`src/rtl/mii_rx_deframer.sv`:
```
// Purpose : MII receive deframer; strips start/preamble/SFD, idles and terminate, emits sop/eop/keep frames with length and error status.
// Latency : 2 cycles from a data word being sampled to it appearing on o_data (input register + one-word hold register).
// Backpressure: none; the MII stream cannot stall, so a word is consumed or discarded every cycle.
//
// Ports:
//   clk, i_rst_n            clock, synchronous active-low reset
//   i_mii_data, i_mii_ctrl  64-bit MII word, one control bit per byte lane (lane 0 first on the wire)
//   o_data, o_keep          frame bytes and contiguous byte-valid mask
//   o_valid, o_sop, o_eop   word qualifiers
//   o_frame_len, o_runt,
//   o_err_type              per-frame status, valid with o_eop
//   o_pre_err               one-cycle pulse on a start word with a bad preamble/SFD
module mii_rx_deframer #(
    parameter int          DATA_WIDTH      = 64,
    parameter int          CTRL_WIDTH      = 8,
    parameter logic [7:0]  IDLE_CODE       = 8'h07,
    parameter logic [7:0]  START_CODE      = 8'hFB,
    parameter logic [7:0]  TERM_CODE       = 8'hFD,
    parameter logic [7:0]  PREAMBLE_CODE   = 8'h55,
    parameter logic [7:0]  SFD_CODE        = 8'hD5,
    parameter int          MIN_FRAME_BYTES = 64,
    parameter int          MAX_FRAME_BYTES = 1518
) (
    input  logic                  clk,
    input  logic                  i_rst_n,
    input  logic [DATA_WIDTH-1:0] i_mii_data,
    input  logic [CTRL_WIDTH-1:0] i_mii_ctrl,
    output logic [DATA_WIDTH-1:0] o_data,
    output logic [CTRL_WIDTH-1:0] o_keep,
    output logic                  o_valid,
    output logic                  o_sop,
    output logic                  o_eop,
    output logic [15:0]           o_frame_len,
    output logic                  o_runt,
    output logic [1:0]            o_err_type,
    output logic                  o_pre_err
);

    typedef enum logic [1:0] {ST_IDLE, ST_DATA, ST_DROP} state_t;

    localparam logic [1:0] ERR_NONE  = 2'd0;
    localparam logic [1:0] ERR_CTRL  = 2'd1;
    localparam logic [1:0] ERR_OVER  = 2'd2;
    localparam logic [1:0] ERR_START = 2'd3;

    // Input register
    logic [DATA_WIDTH-1:0] in_dat_q;
    logic [CTRL_WIDTH-1:0] in_ctl_q;

    // FSM, hold register and byte counter
    state_t                state_q, state_d;
    logic                  hold_vld_q, hold_vld_d;
    logic [DATA_WIDTH-1:0] hold_dat_q, hold_dat_d;
    logic [CTRL_WIDTH-1:0] hold_keep_q, hold_keep_d;
    logic                  hold_sop_q, hold_sop_d;
    logic                  hold_eop_q, hold_eop_d;   // held word is a terminate word awaiting emission
    logic                  sop_pend_q, sop_pend_d;   // next word entering hold is the first of the frame
    logic [15:0]           cnt_q, cnt_d;

    // Output registers
    logic [DATA_WIDTH-1:0] out_dat_q, out_dat_d;
    logic [CTRL_WIDTH-1:0] out_keep_q, out_keep_d;
    logic                  out_vld_q, out_vld_d;
    logic                  out_sop_q, out_sop_d;
    logic                  out_eop_q, out_eop_d;
    logic [15:0]           out_len_q, out_len_d;
    logic                  out_runt_q, out_runt_d;
    logic [1:0]            out_err_q, out_err_d;
    logic                  pre_err_q, pre_err_d;

    // Decode of the registered input word
    logic                  start_lead, pre_ok, all_data, all_idle, has_term, tail_ok, term_ok;
    logic [2:0]            first_ctl;
    logic [CTRL_WIDTH-1:0] term_keep;
    logic [DATA_WIDTH-1:0] term_dat;
    logic                  over_full, over_term;

    // FSM scratch
    logic                  emit, emit_eop, close, take_start;
    logic [1:0]            emit_err, close_err;

    always_comb begin
        start_lead = (in_ctl_q == 8'h01) && (in_dat_q[7:0] == START_CODE);
        pre_ok     = (in_dat_q[DATA_WIDTH-1:8] == {SFD_CODE, {6{PREAMBLE_CODE}}});
        all_data   = (in_ctl_q == '0);
        all_idle   = (in_ctl_q == '1) && (in_dat_q == {8{IDLE_CODE}});

        // Lowest lane carrying a control character
        first_ctl = 3'd0;
        for (int i = CTRL_WIDTH - 1; i >= 0; i--) begin
            if (in_ctl_q[i]) first_ctl = i[2:0];
        end

        has_term  = 1'b0;
        tail_ok   = 1'b1;
        term_keep = '0;
        term_dat  = '0;
        for (int i = 0; i < CTRL_WIDTH; i++) begin
            if (in_ctl_q[i] && (in_dat_q[8*i +: 8] == TERM_CODE)) has_term = 1'b1;
            if (i > int'(first_ctl)) begin
                if (!in_ctl_q[i] || (in_dat_q[8*i +: 8] != IDLE_CODE)) tail_ok = 1'b0;
            end
            term_keep[i]       = (i < int'(first_ctl));
            term_dat[8*i +: 8] = term_keep[i] ? in_dat_q[8*i +: 8] : 8'h00;
        end
        term_ok = (in_ctl_q != '0) && (in_dat_q[{first_ctl, 3'b000} +: 8] == TERM_CODE) && tail_ok;

        over_full = ({1'b0, cnt_q} + 17'd8) > 17'(MAX_FRAME_BYTES);
        over_term = ({1'b0, cnt_q} + {14'd0, first_ctl}) > 17'(MAX_FRAME_BYTES);
    end

    always_comb begin
        state_d     = state_q;
        hold_vld_d  = hold_vld_q;
        hold_dat_d  = hold_dat_q;
        hold_keep_d = hold_keep_q;
        hold_sop_d  = hold_sop_q;
        hold_eop_d  = hold_eop_q;
        sop_pend_d  = sop_pend_q;
        cnt_d       = cnt_q;
        pre_err_d   = 1'b0;
        emit        = 1'b0;
        emit_eop    = 1'b0;
        emit_err    = ERR_NONE;
        close       = 1'b0;
        close_err   = ERR_NONE;
        take_start  = 1'b0;

        unique case (state_q)
            ST_IDLE: begin
                // A terminate word with data lanes leaves the frame one cycle after entering IDLE
                if (hold_eop_q) begin
                    emit       = 1'b1;
                    emit_eop   = 1'b1;
                    hold_vld_d = 1'b0;
                    hold_eop_d = 1'b0;
                end
                take_start = 1'b1;
            end
            ST_DATA: begin
                if (start_lead) begin
                    close      = 1'b1;
                    close_err  = ERR_START;
                    take_start = 1'b1;
                end else if (all_data) begin
                    if (over_full) begin
                        close     = 1'b1;
                        close_err = ERR_OVER;
                        state_d   = ST_DROP;
                    end else begin
                        emit        = hold_vld_q;
                        hold_vld_d  = 1'b1;
                        hold_dat_d  = in_dat_q;
                        hold_keep_d = '1;
                        hold_sop_d  = sop_pend_q;
                        sop_pend_d  = 1'b0;
                        cnt_d       = cnt_q + 16'd8;
                    end
                end else if (term_ok) begin
                    if (first_ctl == 3'd0) begin
                        close   = 1'b1;
                        state_d = ST_IDLE;
                    end else if (over_term) begin
                        close     = 1'b1;
                        close_err = ERR_OVER;
                        state_d   = ST_DROP;
                    end else begin
                        emit        = hold_vld_q;
                        hold_vld_d  = 1'b1;
                        hold_dat_d  = term_dat;
                        hold_keep_d = term_keep;
                        hold_sop_d  = sop_pend_q;
                        hold_eop_d  = 1'b1;
                        sop_pend_d  = 1'b0;
                        cnt_d       = cnt_q + {13'd0, first_ctl};
                        state_d     = ST_IDLE;
                    end
                end else begin
                    close     = 1'b1;
                    close_err = ERR_CTRL;
                    state_d   = ST_DROP;
                end
            end
            ST_DROP: begin
                if (start_lead)                take_start = 1'b1;
                else if (has_term || all_idle) state_d    = ST_IDLE;
            end
            default: state_d = ST_IDLE;
        endcase

        // Close the frame on the held word; an empty hold yields a keep=00 eop word
        if (close) begin
            emit       = 1'b1;
            emit_eop   = 1'b1;
            emit_err   = close_err;
            hold_vld_d = 1'b0;
            hold_eop_d = 1'b0;
            sop_pend_d = 1'b0;
        end

        // Start handling is shared by IDLE, DROP and a restart inside DATA
        if (take_start && start_lead) begin
            if (pre_ok) begin
                state_d    = ST_DATA;
                sop_pend_d = 1'b1;
                cnt_d      = 16'd0;
            end else begin
                pre_err_d = 1'b1;
                state_d   = ST_IDLE;
            end
        end

        out_vld_d  = emit;
        out_dat_d  = (emit && hold_vld_q) ? hold_dat_q  : '0;
        out_keep_d = (emit && hold_vld_q) ? hold_keep_q : '0;
        out_sop_d  = emit && (hold_vld_q ? hold_sop_q : sop_pend_q);
        out_eop_d  = emit_eop;
        out_len_d  = emit_eop ? cnt_q : 16'd0;
        out_runt_d = emit_eop && (cnt_q < 16'(MIN_FRAME_BYTES));
        out_err_d  = emit_eop ? emit_err : ERR_NONE;
    end

    always_ff @(posedge clk) begin
        if (!i_rst_n) begin
            in_dat_q    <= '0;
            in_ctl_q    <= '0;
            state_q     <= ST_IDLE;
            hold_vld_q  <= 1'b0;
            hold_dat_q  <= '0;
            hold_keep_q <= '0;
            hold_sop_q  <= 1'b0;
            hold_eop_q  <= 1'b0;
            sop_pend_q  <= 1'b0;
            cnt_q       <= 16'd0;
            out_dat_q   <= '0;
            out_keep_q  <= '0;
            out_vld_q   <= 1'b0;
            out_sop_q   <= 1'b0;
            out_eop_q   <= 1'b0;
            out_len_q   <= 16'd0;
            out_runt_q  <= 1'b0;
            out_err_q   <= 2'd0;
            pre_err_q   <= 1'b0;
        end else begin
            in_dat_q    <= i_mii_data;
            in_ctl_q    <= i_mii_ctrl;
            state_q     <= state_d;
            hold_vld_q  <= hold_vld_d;
            hold_dat_q  <= hold_dat_d;
            hold_keep_q <= hold_keep_d;
            hold_sop_q  <= hold_sop_d;
            hold_eop_q  <= hold_eop_d;
            sop_pend_q  <= sop_pend_d;
            cnt_q       <= cnt_d;
            out_dat_q   <= out_dat_d;
            out_keep_q  <= out_keep_d;
            out_vld_q   <= out_vld_d;
            out_sop_q   <= out_sop_d;
            out_eop_q   <= out_eop_d;
            out_len_q   <= out_len_d;
            out_runt_q  <= out_runt_d;
            out_err_q   <= out_err_d;
            pre_err_q   <= pre_err_d;
        end
    end

    assign o_data      = out_dat_q;
    assign o_keep      = out_keep_q;
    assign o_valid     = out_vld_q;
    assign o_sop       = out_sop_q;
    assign o_eop       = out_eop_q;
    assign o_frame_len = out_len_q;
    assign o_runt      = out_runt_q;
    assign o_err_type  = out_err_q;
    assign o_pre_err   = pre_err_q;

endmodule

```
`config.mk`:
```
export PLATFORM = asap7
export DESIGN_NAME = mii_rx_deframer
export DESIGN_NICKNAME = d
export VERILOG_FILES = /design/src/rtl/mii_rx_deframer.sv
export SDC_FILE = /design/constraint.sdc
export NUM_CORES = 1
export LEC_CHECK = 0
export BUFFER_PORTS_ARGS = -buffer_cell BUFx2_ASAP7_75t_R
export CAP_MARGIN = 5
export CELL_PAD_IN_SITES_DETAIL_PLACEMENT = 2
export CELL_PAD_IN_SITES_GLOBAL_PLACEMENT = 2
export CORE_UTILIZATION = 41
export CORNER = WC
export CTS_CLUSTER_SIZE = 10
export DETAILED_ROUTE_END_ITERATION = 8
export PLACE_DENSITY = 0.95
export RECOVER_POWER = 100
export SYNTH_ARGS = -nofsm -noshare
export SYNTH_HDL_FRONTEND = slang
export SYNTH_SLANG_ARGS = --single-unit
```
`constraint.sdc`:
```
# times in ps, capacitances in fF
create_clock -name clk -period 2000 [get_ports clk]
set_clock_uncertainty 10 [all_clocks]
set_input_delay 100 -clock clk [delete_from_list [all_inputs] [get_ports clk]]
set_output_delay 100 -clock clk [all_outputs]
set_load 0.5 [all_outputs]
```
# Yosys cells after proc, flatten, opt, wreduce, memory -nomap -nowiden
# Index checks and enable logic that the tools add are counted.
[classes] addsub=4 order_cmp=17 n_eq_ne=41 shifts=1 muxes=119 bitwise_logic=2 n_reduce_logical=47
[ops] operator="2-to-1 mux 64 bit" count=5
[ops] operator="2-to-1 mux 16 bit" count=9
[ops] operator="2-to-1 mux 8 bit" count=12
[ops] operator="== test 8 bit, second input constant" count=11
[ops] operator="2-to-1 mux 1 bit" count=67
[ops] operator="== test 64 x 59 -> 1 bit, second input constant" count=1
[ops] operator="variable part select 64 x 7 -> 8 bit" count=1
[ops] operator="== test 56 bit, second input constant" count=1
[ops] operator="!= test 8 x 3 -> 1 bit, second input constant" count=7
[ops] operator="> comparator 17 x 11 -> 1 bit, second input constant" count=2
[ops] operator="2-to-1 mux 2 bit" count=13
[ops] operator="2-to-1 mux 3 bit" count=8
[ops] operator="!= test 3 bit, second input constant" count=7
[ops] operator="!= test 2 bit, second input constant" count=10
[ops] operator="adder 16 x 3 -> 17 bit" count=1
[ops] operator="adder 16 x 4 -> 17 bit, second input constant" count=1
[ops] operator="adder 16 x 3 -> 16 bit" count=1
[ops] operator="adder 16 x 4 -> 16 bit, second input constant" count=1
[ops] operator="logical AND 1 bit" count=16
[ops] operator="< comparator 16 x 7 -> 1 bit, second input constant" count=1
[ops] operator="> comparator 3 bit, first input constant" count=4
[ops] operator="AND reduction 6 bit" count=2
[ops] operator="< comparator 3 bit, first input constant" count=3
[ops] operator="== test 8 x 1 -> 1 bit, second input constant" count=1
[ops] operator="22 further kinds" count=46
[totals] regBits=261 in_bits=74 word_cells=250

# Longest topological paths before layout
# Gate-level depths: netlist of the first run.
[logic_depth] depth_word=30 ltp_mapped=17

# Least setup slack after synthesis of the first run
# OpenSTA, ideal clock, no wires.
[synth_timing] path_kind="register to register" from="reg in_ctl_q[2]" to="reg out_runt_q (netlist: o_runt)" setup_time_ps=30.0 t_arrival_ps=784.8 slack_ps=1175.3 path_stages_with_launch=16 n_path_buf=2 cell_sequence="DFFHQNx1 > INVx1 > OAI21x1 > AO22x1 > NAND2x1 > FAx1 > XNOR2x1 > XNOR2x1 > OR3x1 > AO221x1 > AOI211x1 > OA31x2 > BUFx6f > AO21x2 > BUFx6f > AND4x2"
[synth_between] elab_chain_cells=24
[synth_rtl] item="from (decl)" line="48" text="logic [CTRL_WIDTH-1:0] in_ctl_q;"
[synth_rtl] item="from (signal assigned)" line="246" text="in_ctl_q <= i_mii_ctrl;"
[synth_rtl] item="2-to-1 mux 3 bit (3 in series)" line="91" text="if (in_ctl_q[i]) first_ctl = i[2:0];"
[synth_rtl] item="> comparator 1 x 3 -> 1 bit" line="100" text="if (i > int'(first_ctl)) begin"
[synth_rtl] item="2-to-1 mux 1 bit" line="100"
[synth_rtl] item="2-to-1 mux 1 bit" line="101" text="if (!in_ctl_q[i] || (in_dat_q[8*i +: 8] != IDLE_CODE)) tail_ok = 1'b0;"
[synth_rtl] item="2-to-1 mux 1 bit" line="100"
[synth_rtl] item="2-to-1 mux 1 bit" line="101"
[synth_rtl] item="2-to-1 mux 1 bit" line="100"
[synth_rtl] item="2-to-1 mux 1 bit" line="101"
[synth_rtl] item="[6 not listed]"
[synth_rtl] item="2-to-1 mux 1 bit" line="100"
[synth_rtl] item="logical AND 1 bit" line="106" text="term_ok = (in_ctl_q != '0) && (in_dat_q[{first_ctl, 3'b000} +: 8] == TERM_CODE) && tail_ok;"
[synth_rtl] item="2-to-1 mux 1 bit" line="159" text="end else if (term_ok) begin"
[synth_rtl] item="2-to-1 mux 1 bit" line="145" text="end else if (all_data) begin"
[synth_rtl] item="2-to-1 mux 1 bit (*)" line="141" text="if (start_lead) begin"
[synth_rtl] item="2-to-1 mux 1 bit (*)" line="129" text="unique case (state_q)"
[synth_rtl] item="2-to-1 mux 1 bit (*)" line="192" text="if (close) begin"
[synth_rtl] item="logical AND 1 bit (*)" line="219" text="out_runt_d = emit_eop && (cnt_q < 16'(MIN_FRAME_BYTES));"
[synth_rtl] item="to (signal assigned)" line="261" text="out_runt_q <= out_runt_d;"
[synth_rtl] item="to (decl)" line="67" text="logic out_runt_q, out_runt_d;"
# Mark *: on every way between the ends. The rest lies on a longest branch, timed or not.
# A chain may end at the register's enable or synchronous reset.

# Worst setup path in the final report of the first run
[layout_timing] from="reg in_ctl_q[2]" to="reg hold_dat_q[51]"
[layout_between] elab_chain_cells=20
[layout_rtl] item="2-to-1 mux 3 bit (3 in series)" line="91"
[layout_rtl] item="> comparator 1 x 3 -> 1 bit" line="100"
[layout_rtl] item="2-to-1 mux 1 bit" line="100"
[layout_rtl] item="2-to-1 mux 1 bit" line="101"
[layout_rtl] item="2-to-1 mux 1 bit" line="100"
[layout_rtl] item="2-to-1 mux 1 bit" line="101"
[layout_rtl] item="2-to-1 mux 1 bit" line="100"
[layout_rtl] item="2-to-1 mux 1 bit" line="101"
[layout_rtl] item="[2 not listed]"
[layout_rtl] item="2-to-1 mux 1 bit" line="100"
[layout_rtl] item="2-to-1 mux 1 bit" line="101"
[layout_rtl] item="2-to-1 mux 1 bit" line="100"
[layout_rtl] item="2-to-1 mux 1 bit" line="101"
[layout_rtl] item="2-to-1 mux 1 bit" line="100"
[layout_rtl] item="logical AND 1 bit" line="106"
[layout_rtl] item="nonzero test 2 bit (no line)"
[layout_rtl] item="AND reduction 6 bit (no line)"
[layout_rtl] item="to (signal assigned)" line="249" text="hold_dat_q <= hold_dat_d;"
[layout_rtl] item="to (decl)" line="53" text="logic [DATA_WIDTH-1:0] hold_dat_q, hold_dat_d;"
# Several ways; a longest one is shown, not always the timed one. The select of a mux whose other input is x is not followed.

==> results.toml, run 1 <==
[power_and_ir_drop]
intPower_mw = 0.1793
swShare_pct = 23.20
power_frac_comb_pct = 7.9
p_leak_nw = 2259
p_seq_share_pct = 53.5
pwr_density_cell_mw_per_mm2 = 1303
clockPowerShare_pct = 38.5
power_mw = 0.2363
ir_drop_mv = 0.5727
p_sw_mw = 0.05482

[setup_path]
r2r_end = "hold_dat_q[51]$_SDFFE_PN0P_"
reg2reg_depth = 14
reg2reg_from = "in_ctl_q[2]$_SDFF_PN0_"
path_depth = 14
slowest_delay_ps = 204
path_buf_inv = 2
required_ps = 2109
cpMaxStageDelayCell = "BUFx2"
reg2reg_setup_slack_ps = 861
path_max_fanout = 55
start_kind = "flop"
critical_path_class = "flop to flop"
crit_chain = "INVx1 > OAI21x1 > AO22x1 > NAND2x1 > FAx1 > XNOR2x1 > XNOR2x1 > OR3x1 > AO221x1 > OA21x2 > OA21x2 > BUFx2 > NAND3x1 > OAI22x1"
cpLargestDelayFamily = "compound AO/OA/AOI/OAI gates"
crit_arrival_ps = 1248
critical_path.endpoint_type = "flop"

[cells_and_area]
mostFrequentLayoutCell = "BUFx2"
layout_common_cells = "328 x BUFx2, 261 x DFFHQNx1, 188 x INVx1"
areaGrowthSynthToFinish_pct = 18.44
layout.nets = 1488
num_antenna_cells = 0
drive_above_1_share_pct = 40.32

[grt]
grt_overflow = 0
track_usage_pct = 12.99
grt_pass1_vias = 11671
grt_pass1_wl_um = 7288
grt_max_degree = 86

[route]
m4_length_um = 441
num_vias = 11698
drc = 0
wl_per_cell_um = 3.194
via_per_inst = 7.460
drt_wl_total_um = 5008
wl_m2_um = 1646
antenna_left = 0
route.m3.wl_um = 2721
drt_iter0_drc = 272
first_pass_iters = 4

[sta]
timing.fmax_mhz = 878.0
setup-violations-final = 0
finalHoldViolCount = 0
maxSlewViolCount = 218
grt_setup_unrepaired = "no"
worst_pin_slew_ps = 494.6
fin_crit_sh_pct = 56.95
maxSlewHeadroom_pct = -54.55
fin_tns_setup_ps = 0
finalCriticalPeriod_ps = 1139
fin_hold_ws_ps = 13.81

[clock_network]
cts_made_buffers = 31
cts_setup_buffers = 0
cts-root-buf = "BUFx4"
clockBufferDepth = 3
post_cts_resized = 0
clock_latency_ps = 160
tritoncts = "built"
path_clk_slew_ps = 25
clock_sinks = 261
htreeDepth = 1

[logic_synthesis]
synthesis.nets = 1205
synth_area_leaders = "DFFHQNx1 50%, NOR2x1 5.7%, INVx1 5.4%, AND2x2 5.3%, AND3x1 3.6%"
synth-seq-cells = 261
syn_inst = 1130
ys_warn_count = 1
synth_ff_type = "DFFHQNx1"
yosysTopAreaCellShare_pct = 49.71
synth-async-reset-ratio_pct = 0
synth_cell_type_count = 50
synth_area_um2 = 153.1
ys_seq_area_share_pct = 49.71
syn_area_per_cell_um2 = 0.1355
yosys.area.top_type = "DFFHQNx1"

[die]
initial_utilization_pct = 41.43
io_pins = 169
die_area_um2 = 454.7
die_x_um = 21.32
die_h_um = 21.32
coreArea_um2 = 369.6
row_count = 71

[placement]
gp_congestion = 0.5769
dp_hpwl_um = 2746
port_buffers = 168

[outcome]
status = "finished, violations left"
violations = "max-slew violations"

[worst_hold_path]
min_to = "in_dat_q[53]$_SDFF_PN0_"
holdPathStages = 4
min_path_type = "input pin to flop"
hp-start = "i_mii_data[53]"

[run]
maxCapViolCount = 0
-- synth_stat cells, drive strengths merged (6+ instances only) --
cell type  number
AND2           94
AOI21           9
OAI22          33
BUF            67
OR2            23
OR3            40
NAND2          29
OAI21          12
OA211          19
AO21           20
NOR2          100
AND4           13
OR5            22
AND5            6
AND3           63
DFFHQN        261
OA21           42
OR4            42
XNOR2           6
INV           189
-- worst max-delay path by stage --
stage,from,end
2_1_floorplan,in_ctl_q[2]$_SDFF_PN0_,o_runt$_SDFF_PN0_
3_3_place_gp,in_ctl_q[0]$_SDFF_PN0_,hold_dat_q[48]$_SDFFE_PN0P_
6_report,in_ctl_q[2]$_SDFF_PN0_,hold_dat_q[51]$_SDFFE_PN0P_
5_1_grt,in_ctl_q[0]$_SDFF_PN0_,hold_dat_q[54]$_SDFFE_PN0P_
3_5_place_dp,in_ctl_q[0]$_SDFF_PN0_,hold_dat_q[51]$_SDFFE_PN0P_
4_1_cts,in_ctl_q[0]$_SDFF_PN0_,hold_dat_q[51]$_SDFFE_PN0P_
-- worst register-to-register path, stage by stage (launching register included) --
cell and delay [ps]:
DFFHQNx1 129, INVx1 51, OAI21x1 38, AO22x1 73
NAND2x1 33, FAx1 49, XNOR2x1 60, XNOR2x1 43
OR3x1 38, AO221x1 53, OA21x2 37, OA21x2 105
BUFx2 206, NAND3x1 120, OAI22x1 56
-- power by group through the flow --
stage	logic, mW	clock network, mW	registers [mW]
2_1_floorplan	0.0112	0	0.129
3_3_place_gp	0.0136	0	0.130
3_5_place_dp	0.0138	0	0.130
4_1_cts	0.0177	0.0890	0.126
5_1_grt	0.0193	0.0951	0.126
6_report	0.0188	0.0910	0.127
-- cells by family after synthesis --
logic type,Yosys count,share of synthesized area (%)
and+or+nand+nor,441,27.05
DFF,261,49.71
xor gates and xnor gates,6,0.6476
buffers and inverters,256,9.075
adders and majority gates,4,0.3904
AOI/OAI and AO/OA,162,13.13
-- metrics by stage --
step	setup slack (ps)	area [um^2]	utilization, %	std cells
2_1_floorplan	1175	153.1	-	1130
3_3_place_gp	1004	164.3	44.47	1378
3_5_place_dp	976.1	164.3	44.47	1378
4_1_cts	957.7	181.5	49.11	1568
5_1_grt	819.4	181.3	49.07	1568
6_report	861.0	181.3	49.07	1568
-- final cells by class --
cell class,count,area (um^2)
fill,2330,188.2
sequential,261,76.11
multi-input combinational,613,63.03
timing repair buffer,317,23.11
inverter,189,8.296
clock buffer,45,6.532
tap,142,4.141
clock inverter,1,0.1166
-- sequential cells by signal, summed over array words and instances, names as in the netlist, 2 cells and up --
register,count
in_dat_q,64
cnt_q,16
state_q,2
o_frame_len,16
o_err_type,2
o_keep,8
o_data,64
hold_dat_q,64
hold_keep_q,8
in_ctl_q,8
-- what timing repair did --
item                                    in CTS  in global routing
endpoints found under the setup margin       0                  0
hold buffers                               144                  0
hold endpoints to repair                    72                  0
-- layer usage --
layer  up-vias  part of all wire (%)  track usage [%]
M7           -                     0                0
M6           0                     0                0
M5           0                   4.0            3.659
M4         180                   8.8            3.343
M3         742                    54            30.45
M2        6508                    33            25.06
M1        4268                     -                -
Note: power is estimated with default switching activity, not from simulation.
==> inputs of run 2 (changes only) <==
- ABC_AREA: unset -> 1
- CORE_UTILIZATION: 41 -> 35
- PLACE_DENSITY: 0.95 -> 0.89
- clock period: 2000 -> 970 ps (I/O delays scaled with it)
==> run 2 against run 1 <==
  * The flow now finishes without violations
  * Critical path depth increased by 5
  * Die area increased by 28%
  * Synthesized area increased by 12%
  * Critical path type unchanged
  * Largest cell class is now multi-input gates
==> results.toml, run 2 <==
[route]
drt_iter0_drc = 185
via_per_inst = 6.539
num_vias = 12490
drc = 0
antenna_left = 0
route.m3.wl_um = 2856
m4_length_um = 289
drt_wl_total_um = 5162
first_pass_iters = 4
wl_m2_um = 1846
wl_per_cell_um = 2.703

[logic_synthesis]
synthesis.nets = 1375
synth_compound_area_share_pct = 15.52
synth_area_leaders = "DFFHQNx1 44%, NOR2x1 7.3%, AOI21x1 6.1%, INVx1 5.5%, AND2x2 5.2%"
syn_area_per_cell_um2 = 0.1321
synth_cell_type_count = 31
netlist_top_cells_count = "261 x DFFHQNx1, 214 x INVx1, 143 x NOR2x1, 102 x AND2x2, 91 x AO21x1"
ys_warn_count = 1
synth-async-reset-ratio_pct = 0
synth_comb_area_leader = "simple AND/OR/NAND/NOR gates"
yosys.area_share.simple_pct = 30.31
synth_ff_type = "DFFHQNx1"
synth_xor_area_share_pct = 0.5605
synth-seq-cells = 261
ys_seq_area_share_pct = 44.33
syn_inst = 1300
synth_area_um2 = 171.7
yosys.area.top_type = "DFFHQNx1"
synthAdderAreaFrac_pct = 0.1189
yosysMostFrequentCell = "DFFHQNx1"
yosysTopAreaCellShare_pct = 44.33

[clock_network]
path_clk_slew_ps = 19
clockBufferDepth = 3
cts-root-buf = "BUFx8"
tritoncts = "built"
clock_sinks = 261
clock_latency_ps = 150
cts_made_buffers = 30
htreeDepth = 1

[power_and_ir_drop]
swShare_pct = 23.25
power_mw = 0.5774
p_seq_share_pct = 44.9
pwr_density_cell_mw_per_mm2 = 2677
p_leak_nw = 2773
clockPowerShare_pct = 46.5
intPower_mw = 0.4404
power_frac_comb_pct = 8.5
ir_drop_mv = 1.791
p_sw_mw = 0.1342

[placement]
port_buffers = 168
gp_congestion = 0.5516
placed_cells = 1598
dp_hpwl_um = 3087

[setup_path]
critical_path_class = "flop to flop"
reg2reg_depth = 19
path_max_fanout = 23
critical_path.endpoint_type = "flop"
required_ps = 1073
start_kind = "flop"
crit_arrival_ps = 1065

[grt]
track_usage_pct = 10.48
grt_max_degree = 55
grt_pass1_wl_um = 7692
grt_overflow = 0
grt_pass1_vias = 13092

[worst_hold_path]
holdPathStages = 5
min_path_type = "input pin to flop"

[cells_and_area]
areaGrowthSynthToFinish_pct = 25.62
layout.nets = 1822
drive_above_1_share_pct = 40.90
instances_no_fill = 1910
layout_common_cells = "455 x BUFx2, 261 x DFFHQNx1, 213 x INVx1"
mostFrequentLayoutCell = "BUFx2"
num_antenna_cells = 0

[sta]
maxSlewViolCount = 0
finalCriticalPeriod_ps = 961.3
setup-violations-final = 0
maxSlewHeadroom_pct = 16.73
finalHoldViolCount = 0
worst_pin_slew_ps = 266.5
timing.fmax_mhz = 1040
fin_crit_sh_pct = 99.11

[die]
die_x_um = 24.15
die_h_um = 24.15
die_area_um2 = 583.1
coreArea_um2 = 483.0
io_pins = 169
initial_utilization_pct = 35.54
row_count = 81

[outcome]
status = "finished, final reports clean"

[run]
maxCapViolCount = 0
-- run 2: layer usage --
metal | GRT usage (%) | share of wire (%) | vias to the layer above
M3 | 25.00 | 55 | 522
M5 | 2.294 | 3.2 | 2
M7 | 0 | 0.039 | -
M4 | 2.018 | 5.6 | 167
M2 | 20.91 | 36 | 6856
M1 | - | - | 4941
M6 | 0 | 0 | 2
-- run 2: cells by family after synthesis --
kind of cell,after synthesis
AOI/OAI and AO/OA,254
xor gates and xnor gates,6
adders and majority gates,1
buffers and inverters,277
DFF,261
and+or+nand+nor,501
-- run 2: final cells by class --
cell class / count / area (um^2)
Multi-Input combinational cell: 762 / 79.78
Inverter: 219 / 9.696
Fill cell: 2975 / 267.4
Clock buffer: 31 / 9.258
Timing Repair Buffer: 473 / 35.23
Sequential cell: 261 / 76.11
Clock inverter: 2 / 0.8748
Tap cell: 162 / 4.724
-- run 2: power by group through the flow --
stage	combinational, mW	sequential, mW	clock (mW)
after floorplan	0.0251	0.265	0
final	0.0493	0.259	0.269
after detailed placement	0.0326	0.266	0
after global routing	0.0513	0.259	0.280
after global placement	0.0321	0.266	0
after CTS	0.0472	0.259	0.267
-- run 2: stage by stage --
stage          TNS (ps)  util, %  cell area, um^2  hold slack (ps)  worst slack, ps
6_report              0    44.65            215.7            5.328            8.656
4_1_cts               0    44.59            215.4          0.05425            30.89
3_3_place_gp          0    38.34            185.2            70.00            71.29
2_1_floorplan         0        -            171.7            48.13            185.2
5_1_grt          -125.3    44.65            215.7        -0.008327           -19.81
3_5_place_dp          0    38.34            185.2            70.89            41.39
-- run 2: what timing repair did --
item | CTS | global route
setup buffers | 0 | 4
hold buffers | 275 | 0
endpoints found under the setup margin | 0 | 48
gates resized for setup | 0 | 1
endpoints found under the hold margin | 76 | 0
-- run 2: path summary, 6_finish.rpt --
kind                                    start                     endpoint  slack, ps
setup / recovery       in_ctl_q[2]$_SDFF_PN0_  hold_dat_q[10]$_SDFFE_PN0P_          9
hold / removal                 i_mii_data[29]      in_dat_q[29]$_SDFF_PN0_          5
setup reg to reg       in_ctl_q[2]$_SDFF_PN0_  hold_dat_q[10]$_SDFFE_PN0P_          9
hold reg to reg   hold_keep_q[5]$_SDFFE_PN0P_         o_keep[5]$_SDFF_PN0_         61
-- run 2: critical path, cell delays in order (launching register included) --
cell,delay (ps)
DFFHQNx1,119
NAND2x2,56
INVx2,35
NAND2x2,38
OAI21x1,42
INVx2,35
NOR2x1,31
NAND2x1,30
OAI21x1,52
BUFx2,62
AOI21x1,23
NOR2x1,24
NAND3x1,29
OAI21x1,22
OAI21x1,55
NAND3x2,28
BUFx3,73
NOR2x1,88
NAND2x1,30
AOI21x1,29
==> inputs of run 3 (changes only) <==
- HOLD_SLACK_MARGIN: unset -> 5.0
- RECOVER_POWER: 100 -> 50
==> run 3 against run 2 <==
  * First-iteration DRC count grew 13%
  * Sequential power about the same
  * Global-route usage rose by 0.053 points
  * Largest power group unchanged
  * Highest routed layer is now M5
  * Die area unchanged
  * Total power decreased by 0.23%
  * Utilization up 0.32 points
  * Design area up 0.71%
  * Cell count rose by 0.99%
==> results.toml, run 3 (synthesized netlist as in run 2, its figures left out) <==
[outcome]
status = "finished, final reports clean"

[sta]
maxSlewHeadroom_pct = 12.32
finalCriticalPeriod_ps = 920.2
fin_hold_ws_ps = 26.47
worst_pin_slew_ps = 280.6
finalHoldViolCount = 0
maxSlewViolCount = 0
fin_tns_setup_ps = 0
setup-violations-final = 0
fin_crit_sh_pct = 94.86
timing.fmax_mhz = 1087
grt_setup_unrepaired = "no"

[run]
maxCapViolCount = 0

[cells_and_area]
stdcell_area_um2 = 217.2
num-fill-cells = 2968
layout_common_cells = "474 x BUFx2, 261 x DFFHQNx1, 213 x INVx1"
multi_input_comb_area_um2 = 79.84
areaGrowthSynthToFinish_pct = 26.51
mostFrequentLayoutCell = "BUFx2"
layout.nets = 1841
seq_area_um2 = 76.11
num_antenna_cells = 0
drive_above_1_share_pct = 41.60

[grt]
grt_pass1_wl_um = 7724
grt_overflow = 0
track_usage_pct = 10.53
grt_pass1_vias = 13199
grt_max_degree = 55

[clock_network]
path_clk_slew_ps = 18
clock_latency_ps = 149
cts-root-buf = "BUFx8"
tritoncts = "built"
htreeDepth = 1
cts_made_buffers = 30
clockBufferDepth = 3
clock_sinks = 261

[die]
die_area_um2 = 583.1
die_h_um = 24.15
coreArea_um2 = 483.0
initial_utilization_pct = 35.54
row_count = 81
die_x_um = 24.15
io_pins = 169

[setup_path]
cpMaxStageDelayCell = "DFFHQNx1"
path_depth = 19
crit_path_frequent_cell = "OAI21x1"
cpLargestDelayFamily = "buffers and inverters"
start_kind = "flop"
critical_path.endpoint_type = "flop"
path_max_fanout = 16
slowest_delay_ps = 119
crit_chain = "NAND2x2 > INVx2 > NAND2x2 > OAI21x1 > INVx2 > NOR2x1 > NAND2x1 > OAI21x1 > BUFx2 > AOI21x1 > NOR2x1 > NAND3x1 > OAI21x1 > OAI21x1 > NAND2x2 > INVx2 > BUFx2 > AO21x1 > AOI21x1"
critical_path_class = "flop to flop"
required_ps = 1077
reg2reg_depth = 19
reg2reg_setup_slack_ps = 50
path_buf_inv = 5
crit_arrival_ps = 1027

[route]
wl_m2_um = 1854
m4_length_um = 266
via_per_inst = 6.582
wl_per_cell_um = 2.664
drt_wl_total_um = 5138
num_vias = 12696
antenna_left = 0
first_pass_iters = 4
route.m3.wl_um = 2861
drt_iter0_drc = 209
drc = 0

[worst_hold_path]
min_path_type = "input pin to flop"
holdPathStages = 6

[placement]
placed_area_um2 = 185.2
port_buffers = 168
gp_congestion = 0.5516
dp_hpwl_um = 3087

[power_and_ir_drop]
pwr_density_cell_mw_per_mm2 = 2652
ir_drop_mv = 1.724
p_leak_nw = 2804
-- run 3: routing by layer --
metal	GRT usage, %	up-vias	part of all wire [%]
M1	-	4979	-
M2	21.06	7042	36
M3	25.33	528	56
M4	1.866	147	5.2
M5	2.156	0	3.0
M6	0	0	0
M7	0	-	0
-- run 3: worst paths after layout --
kind | start | end
setup reg to reg | in_ctl_q[2]$_SDFF_PN0_ | hold_keep_q[5]$_SDFFE_PN0P_
hold / removal | i_mii_data[6] | in_dat_q[6]$_SDFF_PN0_
hold reg to reg | hold_keep_q[5]$_SDFFE_PN0P_ | o_keep[5]$_SDFF_PN0_
setup / recovery | in_ctl_q[2]$_SDFF_PN0_ | hold_keep_q[5]$_SDFFE_PN0P_
-- run 3: worst min-delay path: cells and delay by family --
family,cells,cell delay [ps]
buffers and inverters,5,128
AND/OR/NAND/NOR,1,27
-- run 3: power by group --
group / internal [mW] / switching, mW
Sequential: 0.255 / 0.00393
Clock: 0.163 / 0.103
Combinational: 0.0231 / 0.0250
-- run 3: what timing repair did --
action	CTS	global route
endpoints found under the hold margin	76	1
setup buffers	0	9
gates resized for setup	0	3
hold buffers	288	1
endpoints found under the setup margin	0	90
-- run 3: area by class of cell --
cell class / instances / share of cell area, %
multi-input cells: 762 / 36.76
clock buffers: 31 / 4.263
flip-flops and latches: 261 / 35.04
clock inverters: 2 / 0.4028
well taps: 162 / 2.175
repair buffers: 492 / 16.90
inverters: 219 / 4.464
-- run 3: through the flow --
| step | std cells | setup slack, ps | power [mW] | utilization [%] |
|---|---|---|---|---|
| after CTS | 1919 | 30.89 | 0.5744 | 44.78 |
| after floorplan | 1300 | 185.2 | 0.2902 | - |
| after global placement | 1598 | 71.29 | 0.2980 | 38.34 |
| final | 1929 | 49.83 | 0.5760 | 44.97 |
| after detailed placement | 1598 | 41.39 | 0.2986 | 38.34 |
| after global routing | 1929 | 14.42 | 0.5898 | 44.97 |
